===== src/rtl/rob_buffer.sv =====
// Reorder buffer: circular queue of in-flight instructions.
// Allocated in order, filled out of order from the CDB, retired in order.
module rob_buffer #(
    parameter int ROB_DEPTH   = 8,
    parameter int ROB_IDX_LEN = 3,
    parameter int REG_IDX_LEN = 5,
    parameter int XLEN        = 64
) (
    input  logic                   clk_i,
    input  logic                   rst_i,
    input  logic                   flush_i,
    input  logic                   issue_valid_i,
    output logic                   issue_ready_o,
    input  logic [REG_IDX_LEN-1:0] issue_rd_idx_i,
    output logic [ROB_IDX_LEN-1:0] issue_tail_idx_o,
    input  logic [ROB_IDX_LEN-1:0] issue_rs1_rob_idx_i,
    output logic                   issue_rs1_ready_o,
    output logic [XLEN-1:0]        issue_rs1_value_o,
    input  logic [ROB_IDX_LEN-1:0] issue_rs2_rob_idx_i,
    output logic                   issue_rs2_ready_o,
    output logic [XLEN-1:0]        issue_rs2_value_o,
    input  logic                   cdb_valid_i,
    input  logic [ROB_IDX_LEN-1:0] cdb_rob_idx_i,
    input  logic [XLEN-1:0]        cdb_value_i,
    input  logic                   cdb_except_i,
    output logic                   comm_valid_o,
    input  logic                   comm_ready_i,
    output logic [ROB_IDX_LEN-1:0] comm_head_idx_o,
    output logic [REG_IDX_LEN-1:0] comm_rd_idx_o,
    output logic [XLEN-1:0]        comm_value_o,
    output logic                   comm_except_o
);

    localparam logic [ROB_IDX_LEN:0] FULL = (ROB_IDX_LEN+1)'(ROB_DEPTH);

    logic [ROB_DEPTH-1:0]   valid_q;
    logic [ROB_DEPTH-1:0]   res_ready_q;
    logic [ROB_DEPTH-1:0]   except_q;
    logic [REG_IDX_LEN-1:0] rd_q    [ROB_DEPTH];
    logic [XLEN-1:0]        value_q [ROB_DEPTH];
    logic [ROB_IDX_LEN-1:0] head_q;
    logic [ROB_IDX_LEN-1:0] tail_q;
    logic [ROB_IDX_LEN:0]   count_q;

    logic alloc;
    logic commit;
    logic cdb_wr;
    logic rs1_hit;
    logic rs2_hit;

    assign issue_ready_o    = (count_q != FULL);
    assign issue_tail_idx_o = tail_q;

    assign alloc  = issue_valid_i && issue_ready_o;
    assign commit = comm_valid_o && comm_ready_i;
    // Allocation owns the tail slot; a stale broadcast to it is dropped.
    assign cdb_wr = cdb_valid_i && valid_q[cdb_rob_idx_i]
                  && !(alloc && (cdb_rob_idx_i == tail_q));

    assign comm_valid_o    = valid_q[head_q] && res_ready_q[head_q];
    assign comm_head_idx_o = head_q;
    assign comm_rd_idx_o   = rd_q[head_q];
    assign comm_value_o    = value_q[head_q];
    assign comm_except_o   = except_q[head_q];

    assign rs1_hit = cdb_valid_i && (cdb_rob_idx_i == issue_rs1_rob_idx_i)
                   && valid_q[issue_rs1_rob_idx_i];
    assign rs2_hit = cdb_valid_i && (cdb_rob_idx_i == issue_rs2_rob_idx_i)
                   && valid_q[issue_rs2_rob_idx_i];

    assign issue_rs1_ready_o = rs1_hit || (valid_q[issue_rs1_rob_idx_i]
                             && res_ready_q[issue_rs1_rob_idx_i]);
    assign issue_rs1_value_o = rs1_hit ? cdb_value_i
                             : value_q[issue_rs1_rob_idx_i];
    assign issue_rs2_ready_o = rs2_hit || (valid_q[issue_rs2_rob_idx_i]
                             && res_ready_q[issue_rs2_rob_idx_i]);
    assign issue_rs2_value_o = rs2_hit ? cdb_value_i
                             : value_q[issue_rs2_rob_idx_i];

    // Entry flags and queue pointers; reset and flush empty the buffer.
    always_ff @(posedge clk_i) begin
        if (rst_i || flush_i) begin
            valid_q     <= '0;
            res_ready_q <= '0;
            except_q    <= '0;
            head_q      <= '0;
            tail_q      <= '0;
            count_q     <= '0;
        end else begin
            if (alloc) begin
                valid_q[tail_q]     <= 1'b1;
                res_ready_q[tail_q] <= 1'b0;
                except_q[tail_q]    <= 1'b0;
                tail_q              <= tail_q + ROB_IDX_LEN'(1);
            end
            if (cdb_wr) begin
                res_ready_q[cdb_rob_idx_i] <= 1'b1;
                except_q[cdb_rob_idx_i]    <= cdb_except_i;
            end
            if (commit) begin
                valid_q[head_q]     <= 1'b0;
                res_ready_q[head_q] <= 1'b0;
                head_q              <= head_q + ROB_IDX_LEN'(1);
            end
            case ({alloc, commit})
                2'b10:   count_q <= count_q + (ROB_IDX_LEN+1)'(1);
                2'b01:   count_q <= count_q - (ROB_IDX_LEN+1)'(1);
                default: count_q <= count_q;
            endcase
        end
    end

    // Payload storage; contents are meaningless while the entry is invalid.
    always_ff @(posedge clk_i) begin
        if (!rst_i && !flush_i) begin
            if (alloc) begin
                rd_q[tail_q] <= issue_rd_idx_i;
            end
            if (cdb_wr) begin
                value_q[cdb_rob_idx_i] <= cdb_value_i;
            end
        end
    end

endmodule


===== config.mk =====
export PLATFORM = ihp-sg13g2
export DESIGN_NAME = rob_buffer
export DESIGN_NICKNAME = d
export VERILOG_FILES = /design/src/rtl/rob_buffer.sv
export SDC_FILE = /design/constraint.sdc
export NUM_CORES = 1
export LEC_CHECK = 0
export ABC_AREA = 1
export BUFFER_PORTS_ARGS = -buffer_cell sg13g2_buf_2
export CAP_MARGIN = 20
export CORE_ASPECT_RATIO = 0.75
export CORE_MARGIN = 18
export CORE_UTILIZATION = 56
export CTS_CLUSTER_DIAMETER = 150
export DETAILED_ROUTE_END_ITERATION = 10
export PLACE_DENSITY = 0.8
export SLEW_MARGIN = 10
export SYNTH_ARGS = -nofsm -noshare
export SYNTH_HDL_FRONTEND = slang
export SYNTH_SLANG_ARGS = --single-unit

===== constraint.sdc =====
create_clock -name clk_i -period 2.15 [get_ports clk_i]
set_clock_uncertainty 0.2 [all_clocks]
set_input_delay 0.645 -clock clk_i [delete_from_list [all_inputs] [get_ports clk_i]]
set_output_delay 0.645 -clock clk_i [all_outputs]
set_load 0.01 [all_outputs]

# Word-level counts from Yosys, hierarchy flattened
# Memories as Yosys holds them, arrays and structs flattened. A register that Yosys moved wholly into a read port is not among the register bits.
# Cells that the tools add are included.
[classes]
addsub = 4
n_mul = 0
n_div = 0
order_cmp = 8
eq_ne = 6
shift = 0
muxes = 47
n_bitwise = 8
n_reduce_logical = 23
[ops]
columns = ["operator", "count"]
rows = [
  ["two-way mux 64 bit", 2],
  ["two-way mux 8 bit", 11],
  ["bitwise AND 8 bit", 4],
  ["binary-select mux 1 bit (select 3 bit)", 8],
  ["less-than comparator 3 x 4 -> 1 bit, second input constant", 5],
  ["two-way mux 1 bit", 17],
  ["logical AND 1 bit", 16],
  ["inverter 8 bit", 2],
  ["bitwise OR 8 bit", 2],
  ["two-way mux 3 bit", 4],
  ["demux 1 bit (select 3 bit)", 3],
  ["equality test 3 bit", 3],
  ["greater-or-equal comparator 3 x 1 -> 1 bit, second input constant", 3],
  ["bitwise mux 8 bit", 1],
  ["one-hot mux 4 bit (2 select lines)", 1],
  ["adder 3 x 1 -> 3 bit, second input constant", 2],
  ["adder 4 x 1 -> 4 bit, second input constant", 1],
  ["!= test 4 bit, second input constant", 1],
  ["subtractor 4 x 1 -> 4 bit, second input constant", 1],
  ["zero test 1 bit", 3],
  ["logical OR 1 bit", 3],
  ["equality test 2 x 1 -> 1 bit, second input constant", 1],
  ["equality test 2 bit, second input constant", 1],
  ["nonzero test 2 bit", 1],
]
[totals]
reg_bits = 34
latchBits = 0
ram_bits = 552
romBits = 0
in_bits = 85
out_inout_bits = 208
mem_count = 2
[memory_table]
columns = ["name", "words", "width", "read_ports", "rd_ports_with_merged_regs", "write_ports", "line", "text"]
rows = [
  ["value_q", 8, 64, 3, 1, 1, "40", "logic [XLEN-1:0] value_q [ROB_DEPTH];"],
  ["rd_q", 8, 5, 1, 1, 1, "39", "logic [REG_IDX_LEN-1:0] rd_q [ROB_DEPTH];"],
]

# Depth between registers and ports, before layout
# Gate-level depths: netlist of run 1.
[logic_depth]
word_depth = 13
ltp_mapped = 16
ltp_nobuf = 13

# Least setup slack after synthesis of run 1
# No wires, ideal clock.
[synth_timing]
path_kind = "input -> output"
start = "in issue_rs1_rob_idx_i[0]"
end = "out issue_rs1_value_o[43]"
t_arrival_ns = 1.577
required_time_ns = 1.305
slack_ns = -0.272
stages = 8
path_buffers = 4
cell_sequence = "buf_1 -> xor2_1 -> nor4_1 -> nand3_1 -> buf_2 -> buf_2 -> buf_2 -> o21ai_1"
[synth_via]
elab_chain_len = 4
elab_cells_between_ends = 7
classes_between = "eq/ne (1); mux (3); reduce/logical (2); memory (1)"
[synth_lines]
columns = ["element", "line", "text"]
rows = [
  ["start, declared", "16", "input logic [ROB_IDX_LEN-1:0] issue_rs1_rob_idx_i,"],
  ["binary-select mux 1 bit (select 3 bit) / equality test 3 bit (equally long branches)", "67, 66", ""],
  ["two-way mux 1 bit (implied by the code) / logical AND 1 bit (equally long branches)", "67, 66", ""],
  ["logical AND 1 bit", "67", "&& valid_q[issue_rs1_rob_idx_i];"],
  ["two-way mux 64 bit (*)", "73", "assign issue_rs1_value_o = rs1_hit ? cdb_value_i"],
  ["end, declared", "18", "output logic [XLEN-1:0] issue_rs1_value_o,"],
]
# Every way passes the cells marked *; elsewhere a longest branch is shown, timed or not. The select of a mux whose other input is x is not followed.

# Worst setup path in the final report of run 1
[layout_timing]
start = "in cdb_rob_idx_i[1]"
end = "out issue_rs1_value_o[59]"
[layout_via]
elab_chain_len = 4
[layout_lines]
columns = ["element", "line", "text"]
rows = [
  ["start, declared", "23", "input logic [ROB_IDX_LEN-1:0] cdb_rob_idx_i,"],
  ["equality test 3 bit", "66", "assign rs1_hit = cdb_valid_i && (cdb_rob_idx_i == issue_rs1_rob_idx_i)"],
  ["logical AND 1 bit", "66", ""],
  ["logical AND 1 bit", "67", ""],
  ["two-way mux 64 bit", "73", ""],
]
# No other way between the ends.

==> metrics.txt, run 1 <==
Main synth FF type=dfrbpq_1; compound-cell area share of the yosys netlist=35.0%; Metal3 Routed Length=94800 µm; post-synth cell types=30; final hold violation count=0; I/O pins=293; grt ovf=0; simple-gate share of the synthesized area=10.3%; Pwr Total=27.8 mW; routed length on Metal4=26900 µm; max_cap viols=0; worst endpoint required time=1.30 ns; # rows=81; RD Place Congestion=0.541; setup slack after layout=-0.511 ns; Die Y=345 µm; Routed Antenna Nets=0; #FFs+latches synth=589; first-pass GRT wire length=311000 µm; r2r worst-path depth=14; Max FO, Critical Path=8; area of the core=126000 µm²; CTS tree=done; hold path startpoint=value_q[6][48]; area grow syn2layout=35.2%; critical path endpoint category=primary output; Die X=447 µm; main combinational cell family by area after synthesis=compound AO/OA/AOI/OAI gates; worst-skew pair later-pin latency=0.34 ns; max-slew violations=0; largest net degree at the start of global routing=17; ant diodes=0; worst-path cell chain=buf_16 > inv_8 > o21ai_1 > nor4_2 > nand3_1 > buf_4 > buf_16 > buf_16 > buf_8 > o21ai_1 > buf_2; CTS Buf Count=91; synth warn=1; number of remaining DRC errors=0; port buffer count=292; sequential fraction of the synthesis area=40.6%; Synth Area per Inst=12.9 µm²; Fillers=4983; clock root cell=buf_16; Starting Density=56.5%; f_max=376 MHz; max-fanout violation count=1; DRT Metal2 WL=94200 µm; Lkg Pwr=2790 nW; Worst EP arrival=1.82 ns; drt pass-1 iters=5; peak supply drop=0.0186 V; detailed-route via count=46.4k; Final Cycle Share=124%; maximum clock insertion buffer count=3; Hold Path Stages=2; mux contribution to synthesized area=0.128%; fin crit period=2.66 ns; All-Layer GR Usage=16.9%; Hold Path End=value_q[6][48]; CP peak stage delay=0.19 ns; Worst-Margin Slew=0.295 ns; number of antenna violations at the first check in global routing=0; Worst path slowest cell=nor4_2; Max transition margin=88.2%; share of cells above drive strength 1=20.5%; reg-to-reg slack, setup=0.20 ns; Final Core Density=76.4%; synthesized area=71100 µm²; Post-DP HPWL=155000 µm; hold crit path type=register to register; status=complete, but fails checks; drt wl/cell=31.7 µm; pwr dens=290 nW/µm²; Worst R2R Start=count_q[0]; H-tree Lvls=4; type of origin of the critical path=primary input; die area=154000 µm²; FF-to-FF End=value_q[3][36]; Routed WL=217000 µm; delay-heaviest family, CP=buffers and inverters; DRT iter0 DRCs=5041; critical path class=primary input to primary output; fin nets=6924; failing checks=max-fanout violations, negative setup slack; vias per cell=6.78; Clock transition at path regs=0.03 ns; clock sinks=589; num tapcells=0; endpoints failing setup=275; vias in the first global route=42.4k; Synth Instances=5508; most frequent CP cell=buf_16; RSZ-0062 raised after global routing=yes; Worst Path Buf+Inv=7; highest routed metal layer=Metal5; Design Area, Final=96100 µm²; Place WS=-0.871 ns; xor-xnor portion of the synthesized cell area=0.184%; placed cell areas=82900 µm²
## state kept, by name (all words and copies together) (netlist names), named ones only
signal and flops:
issue_tail_idx_o 3, comm_head_idx_o 3, rd_q 40, valid_q 8, res_ready_q 8, count_q 4
except_q 8, value_q 512
## kinds of logic after synthesis
group / Yosys count
AOI/OAI and AO/OA: 2729
xor gates and xnor gates: 9
buffers and inverters: 1213
DFF: 589
muxes: 5
other: 1
and+or+nand+nor: 962
## synth_stat cells (5+ instances only)
cell / instances / share of area (%)
o21ai_1: 1647 / 21
a21oi_1: 1014 / 13
nand2_1: 683 / 7.0
dfrbpq_1: 589 / 41
buf_1: 558 / 5.7
inv_1: 443 / 3.4
nor2_1: 159 / 1.6
buf_2: 96 / 1.2
buf_4: 69 / 1.4
a22oi_1: 67 / 1.0
nand2_2: 42 / 0.64
nand3_1: 30 / 0.38
buf_16: 21 / 1.3
buf_8: 18 / 0.60
nor3_1: 17 / 0.22
nand4_1: 11 / 0.17
xor2_1: 6 / 0.12
mux2_1: 5 / 0.13
nor2_2: 5 / 0.077
## per-stage QoR
stage	hold WS, ns	cells	TNS (ns)
after detailed placement	0.0788	6658	-257.11
after CTS	0.0877	6821	-67.77
after global placement	0.0755	6646	-221.67
after floorplan	0.0662	6096	-18.91
after global routing	0.100	6844	-93.33
final	0.0858	6844	-66.15
## worst max path at each step
stage | slack (ns) | endpoint | startpoint | cells past startpoint
4_1_cts | -0.49 | issue_rs1_value_o[60] | issue_rs1_rob_idx_i[0] | 10
5_1_grt | -0.60 | issue_rs1_value_o[62] | issue_rs1_rob_idx_i[2] | 14
2_1_floorplan | -0.16 | issue_rs1_value_o[10] | cdb_rob_idx_i[1] | 9
3_5_place_dp | -0.87 | issue_rs2_value_o[10] | issue_rs2_rob_idx_i[1] | 12
3_3_place_gp | -0.68 | issue_rs1_value_o[60] | issue_rs1_rob_idx_i[1] | 9
6_report | -0.51 | issue_rs1_value_o[59] | cdb_rob_idx_i[1] | 11
## report_power, final
part / internal, mW / switching, mW
Clock: 6.59 / 3.52
Combinational: 1.01 / 1.54
Sequential: 15.1 / 0.0994
## worst min-delay path, stage by stage, from the launching register on
cell and delay [ns]:
dfrbpq_1 0.17, nand2_1 0.04, o21ai_1 0.04
## layer usage
layer	GRT usage, %	up-vias
Metal5	0.144	-
Metal4	1.93	172
Metal3	27.3	3964
Metal2	39.8	21200
Metal1	-	21100
## layout by cell type, fill, tap and decap left out, types with 5 or more instances in the layout
cell / instances
a21oi_1: 864
nor3_2: 6
dfrbpq_2: 6
inv_1: 434
a21oi_2: 151
buf_16: 263
buf_2: 454
nor3_1: 15
tiehi: 589
nor2_1: 129
mux2_1: 5
dfrbpq_1: 583
buf_8: 239
nand3_1: 30
xor2_1: 6
nand2_1: 662
o21ai_1: 1647
inv_4: 8
buf_4: 168
nand4_1: 11
a22oi_1: 67
nor2_2: 35
nand2_2: 63
buf_1: 386
## repair_timing
item	4_1_cts	5_1_grt
hold buffers	0	0
setup buffers	76	44
pin swaps	181	168
endpoints found under the setup margin	212	346
gates resized for setup	716	247
## final cells by class
type / instances / area (µm²) / share of cell area (%)
Multi-Input combinational cell: 3705 / 33500 / 34.8
Timing Repair Buffer: 1412 / 22500 / 23.4
Clock buffer: 98 / 4420 / 4.60
Tie cell: 589 / 4270 / 4.45
Inverter: 451 / 2590 / 2.69
Sequential cell: 589 / 28900 / 30.0
No activity file was read; power rests on OpenSTA's default activity.
==> run 2, diff against run 1 <==
--- a/config.mk
+++ b/config.mk
@@ -5,12 +5,10 @@
 export SDC_FILE = /design/constraint.sdc
 export NUM_CORES = 1
 export LEC_CHECK = 0
-export ABC_AREA = 1
 export BUFFER_PORTS_ARGS = -buffer_cell sg13g2_buf_2
-export CAP_MARGIN = 20
 export CORE_ASPECT_RATIO = 0.75
 export CORE_MARGIN = 18
-export CORE_UTILIZATION = 56
+export CORE_UTILIZATION = 55
 export CTS_CLUSTER_DIAMETER = 150
 export DETAILED_ROUTE_END_ITERATION = 10
 export PLACE_DENSITY = 0.8
==> constraint.sdc (replaced) <==
create_clock -name clk_i -period 2.15 [get_ports clk_i]
set_clock_uncertainty 0.2 [all_clocks]
set_input_delay 0.645 -clock clk_i [delete_from_list [all_inputs] [get_ports clk_i]]
set_output_delay 0.645 -clock clk_i [all_outputs]
set_load 0.02 [all_outputs]
==> metrics.txt, run 2 <==
status=complete, but fails checks; failing checks=max-fanout violations, negative setup slack; placed cell areas=77500 µm²; critical path endpoint category=primary output; drt pass-1 iters=5; fin nets=3995; ant diodes=0; clock root cell=buf_16; first-pass GRT wire length=233000 µm; final hold slack=0.117 ns; CTS Buf Count=91; number of remaining DRC errors=0; reg-to-reg slack, setup=0.23 ns; Max FO, Critical Path=4; area of the core=118000 µm²; endpoints failing setup=446; largest area contributor in the netlist=dfrbpq_1; fin crit period=2.65 ns; H-tree Lvls=4; sequential fraction of the synthesis area=43.9%; peak supply drop=0.00563 V; max-slew violations=0; Routed WL=162000 µm; die area=146000 µm²; Worst Path Buf+Inv=7; Worst path slowest cell=nand2b_2; synth warn=1; max_cap viols=0; placed cell count=3767; Post-DP HPWL=115000 µm; biggest regs=value_q: 512 flops, rd_q: 40 flops; Fillers=3886; # rows=78; Pwr Total=27.1 mW; vias in the first global route=28.1k; final hold violation count=0; Design Area, Final=89500 µm²; Routed Antenna Nets=0; worst-skew pair later-pin latency=0.34 ns; I/O pins=293; Final Core Density=76.1%; drt wl/cell=41.5 µm; top-count cell post-synth=mux2_1; detailed-route via count=27.8k; num tapcells=0; Die X=435 µm; Synth Area per Inst=24.5 µm²; maximum clock insertion buffer count=3; RD Place Congestion=0.500; share of cells above drive strength 1=28.6%; Worst EP arrival=1.80 ns; pwr dens=303 nW/µm²; largest reg by FF count=value_q; DRT iter0 DRCs=1860; clock sinks=589; #FFs+latches synth=589; Die Y=336 µm; Place WS=-0.993 ns; Starting Density=55.9%; setup slack after layout=-0.500 ns; critical path class=primary input to primary output; most common cell after layout, fill and taps aside=mux2_1; f_max=377 MHz; RSZ-0062 raised after global routing=yes; delay-heaviest family, CP=buffers and inverters; synthesized area=65800 µm²; Synth Instances=2684; top cell type's share of synthesized area=43.9%; Lkg Pwr=2760 nW; Final Cycle Share=123%; Worst-Margin Slew=0.353 ns; most frequent cells in the layout=mux2_1 (613), tiehi (589), dfrbpq_1 (586), mux4_1 (404), buf_8 (318); vias per cell=7.10; number of antenna violations at the first check in global routing=0; All-Layer GR Usage=13.7%; worst-path cell chain=buf_16 > buf_8 > xnor2_1 > nand4_1 > nand2b_2 > buf_8 > buf_16 > buf_1 > buf_16 > nor2_2 > a21oi_2 > buf_8; type of origin of the critical path=primary input; max reg flops=512; post-synth cell types=34; area grow syn2layout=36.0%; max-fanout violation count=1; Fin Setup TNS=-68.64 ns; final std cells w/o fill=3915; Max transition margin=85.9%; largest net degree at the start of global routing=17; hold crit path type=register to register; grt ovf=0; most instantiated cells after synthesis=mux2_1 (640), dfrbpq_1 (589), mux4_1 (404); CP peak stage delay=0.18 ns; port buffer count=292; worst endpoint required time=1.30 ns; top cells by area, synth=dfrbpq_1 (44%), mux4_1 (23%), mux2_1 (18%), a21oi_1 (3.6%), buf_1 (2.4%); Main synth FF type=dfrbpq_1; CTS tree=done; Clock transition at path regs=0.02 ns
run 2: cell count changes in the layout (fill, tap and decap cells not counted), moves of 127 or more:
cell     before  now
buf_1       386  204
inv_1       434   12
a21oi_1     864   88
o21ai_1    1647    4
buf_2       454  175
nor2b_1       4  131
nand2_1     662   28
mux2_1        5  613
mux4_1        0  404
run 2: worst register-to-register path: stages, from the launching register on:
cell and delay [ns]:
dfrbpq_1 0.25, mux4_1 0.22, nand2_1 0.06, a221oi_1 0.18, buf_2 0.13, and2_1 0.15, nand2_2 0.15, buf_8 0.15
buf_2 0.14, mux2_1 0.17
run 2: layout make-up:
| class | instances | area, µm² | share of cell area (%) |
|---|---|---|---|
| timing repair buffer | 893 | 17200 | 19.3 |
| tie | 589 | 4270 | 4.78 |
| clock buffer | 98 | 4420 | 4.94 |
| sequential | 589 | 28900 | 32.3 |
| multi-input combinational | 1734 | 34600 | 38.7 |
| inverter | 12 | 65.3 | 0.0730 |
run 2: worst paths after layout:
check / startpoint / endpoint / depth (start not counted)
max: issue_rs1_rob_idx_i[0] / issue_rs1_value_o[17] / 12
max reg2reg: valid_q[3] / value_q[2][11] / 9
min: rd_q[7][3] / rd_q[7][3] / 1
min reg2reg: rd_q[7][3] / rd_q[7][3] / 1
run 2: layer usage:
| layer | track usage (%) | routed length [µm] |
|---|---|---|
| Metal3 | 19.9 | 64900 |
| Metal5 | 0 | 61 |
| Metal2 | 36.0 | 87900 |
| Metal4 | 0.735 | 9470 |
run 2: cells by family (layout without fill, tap and decap cells):
logic type	Yosys count	count (layout)	share of synthesized area (%)
muxes	1044	1044	41.1
AOI/OAI and AO/OA	287	287	4.10
buffers and inverters	360	1003	5.68
xor gates and xnor gates	15	15	0.331
DFF	589	589	43.9
other	1	589	0.0110
and+or+nand+nor	388	388	4.96
run 2: where the power goes:
group | total [mW] | internal, mW | switching (mW)
logic | 1.92 | 1.10 | 0.822
clock network | 10.0 | 6.58 | 3.46
registers | 15.2 | 15.1 | 0.111
total | 27.1 | 22.8 | 4.39
run 2: repair_timing:
| action | 4_1_cts | 5_1_grt |
|---|---|---|
| gates resized for setup | 556 | 147 |
| endpoints found under the setup margin | 210 | 376 |
| pin swaps | 11 | 19 |
| cloned | 0 | 0 |
| setup buffers | 38 | 29 |
| hold buffers | 0 | 0 |
==> run 3, diff against run 2 <==
--- a/config.mk
+++ b/config.mk
@@ -11,6 +11,7 @@
 export CORE_UTILIZATION = 55
 export CTS_CLUSTER_DIAMETER = 150
 export DETAILED_ROUTE_END_ITERATION = 10
+export GPL_TIMING_DRIVEN = 0
 export PLACE_DENSITY = 0.8
 export SLEW_MARGIN = 10
 export SYNTH_ARGS = -nofsm -noshare
==> metrics.txt, run 3 (synthesis results as in run 2) <==
# rows=78; worst-path cell chain=buf_16 > xnor2_1 > nand4_1 > nand2b_2 > buf_8 > buf_16 > buf_16 > buf_16 > nor2_1 > a21oi_2 > buf_8; worst endpoint required time=1.30 ns; most common cell after layout, fill and taps aside=mux2_1; number of remaining DRC errors=0; most frequent cells in the layout=mux2_1 (613), tiehi (589), dfrbpq_1 (586), mux4_1 (404), buf_8 (314); area grow syn2layout=38.7%; failing checks=max-fanout violations, negative setup slack; register area=28900 µm²; vias per cell=7.54; Design Area, Final=91200 µm²; CTS tree=done; Max FO, Critical Path=8; Final Cycle Share=132%; f_max=353 MHz; Worst path slowest cell=nand4_1; All-Layer GR Usage=17.0%; Die Y=336 µm; area occupied by multi-input gates=34500 µm²; CP peak stage delay=0.24 ns; setup slack after layout=-0.684 ns; final std cells w/o fill=3991; hold_buf cts=0; area of the core=118000 µm²; Fin Setup TNS=-170.18 ns; vias in the first global route=29.9k; Starting Density=55.9%; Fillers=3742; first-pass GRT wire length=276000 µm; number of antenna violations at the first check in global routing=1; detailed-route via count=30.1k; most frequent CP cell=buf_16; Max transition margin=85.0%; final hold slack=0.119 ns; CTS Buf Count=91; maximum clock insertion buffer count=3; RD Place Congestion=0.501; fin crit period=2.83 ns; type of origin of the critical path=primary input; hold crit path type=register to register; largest reg by FF count=value_q; critical path endpoint category=primary output; delay-heaviest family, CP=simple AND/OR/NAND/NOR gates; port buffer count=214; share of cells above drive strength 1=27.5%; Pwr Total=27.4 mW; Final Core Density=77.6%; Lkg Pwr=2690 nW; endpoints failing setup=681; num tapcells=0; DRT iter0 DRCs=2875; Worst Path Buf+Inv=6; final hold violation count=0; H-tree Lvls=4; clock root cell=buf_16; Clock transition at path regs=0.03 ns; pwr dens=300 nW/µm²; clock sinks=589; grt ovf=0; max-fanout violation count=1; placed cell count=3757; max-slew violations=0; max reg flops=512; peak supply drop=0.00944 V; largest net degree at the start of global routing=17; biggest regs=value_q: 512 flops, rd_q: 40 flops; Place WS=-1.42 ns; fin nets=4070; critical path class=primary input to primary output; die area=146000 µm²; status=complete, but fails checks; Post-DP HPWL=135000 µm; max_cap viols=0; Routed WL=202000 µm; RSZ-0062 raised after global routing=yes; Worst-Margin Slew=0.375 ns; Die X=435 µm; drt pass-1 iters=5; placed cell areas=76200 µm²; drt wl/cell=50.7 µm; Worst EP arrival=1.99 ns; worst-skew pair later-pin latency=0.34 ns; I/O pins=293; Routed Antenna Nets=0
[run 3: changes by cell type in the layout (fill, tap and decap cells not counted), moves of 2 or more]
cell     change
buf_1       +72
buf_16      +38
buf_2       -33
a21oi_1     +16
a21oi_2     -16
nor2_1      +10
nor2_2      -10
buf_8        -4
and2_1       -2
and2_2       +2
buf_4        +2
nor2b_1      +2
nor2b_2      -2
[run 3: cell type report]
| cell class | instances | area share, % |
|---|---|---|
| Tie cell | 589 | 4.69 |
| Inverter | 12 | 0.0716 |
| Multi-Input combinational cell | 1734 | 37.8 |
| Buffer | 321 | 5.82 |
| Antenna cell | 1 | 0.00597 |
| Timing Repair Buffer | 647 | 15.1 |
| Clock buffer | 98 | 4.85 |
| Sequential cell | 589 | 31.6 |
[run 3: power by group]
part           internal (mW)  total, mW  switching, mW
logic                   1.08       2.02          0.938
clock network           6.59       10.2           3.62
registers               15.1       15.2          0.110
[run 3: worst reg2reg max path, stage delays in order (launching register included)]
cell and delay, ns:
dfrbpq_1 0.18, buf_2 0.12, mux4_1 0.20, nand2_2 0.07, a221oi_1 0.23, buf_2 0.16, buf_8 0.08, buf_1 0.07
nor2b_2 0.12, nand3_1 0.13, buf_4 0.13, buf_16 0.08, buf_1 0.11, buf_16 0.10, buf_16 0.09, mux2_1 0.17
[run 3: final timing paths]
path | from | endpoint | slack (ns) | cells after the start
max | issue_rs2_rob_idx_i[2] | issue_rs2_value_o[51] | -0.68 | 11
min | rd_q[4][1] | rd_q[4][1] | 0.12 | 1
max reg2reg | valid_q[7] | value_q[1][44] | -0.18 | 15
min reg2reg | rd_q[4][1] | rd_q[4][1] | 0.12 | 1
[run 3: layer usage]
| layer | vias to the layer above | global-route usage (%) | routed length [µm] |
|---|---|---|---|
| Metal2 | 14900 | 39.5 | 94600 |
| Metal3 | 2045 | 26.5 | 86900 |
| Metal5 | - | 0.197 | 646 |
| Metal4 | 67 | 3.30 | 20200 |
| Metal1 | 13100 | - | - |
[run 3: timing repair]
item	in CTS	in global routing
gates resized for setup	942	220
pin swaps	17	23
setup buffers	124	69
endpoints found under the setup margin	687	717
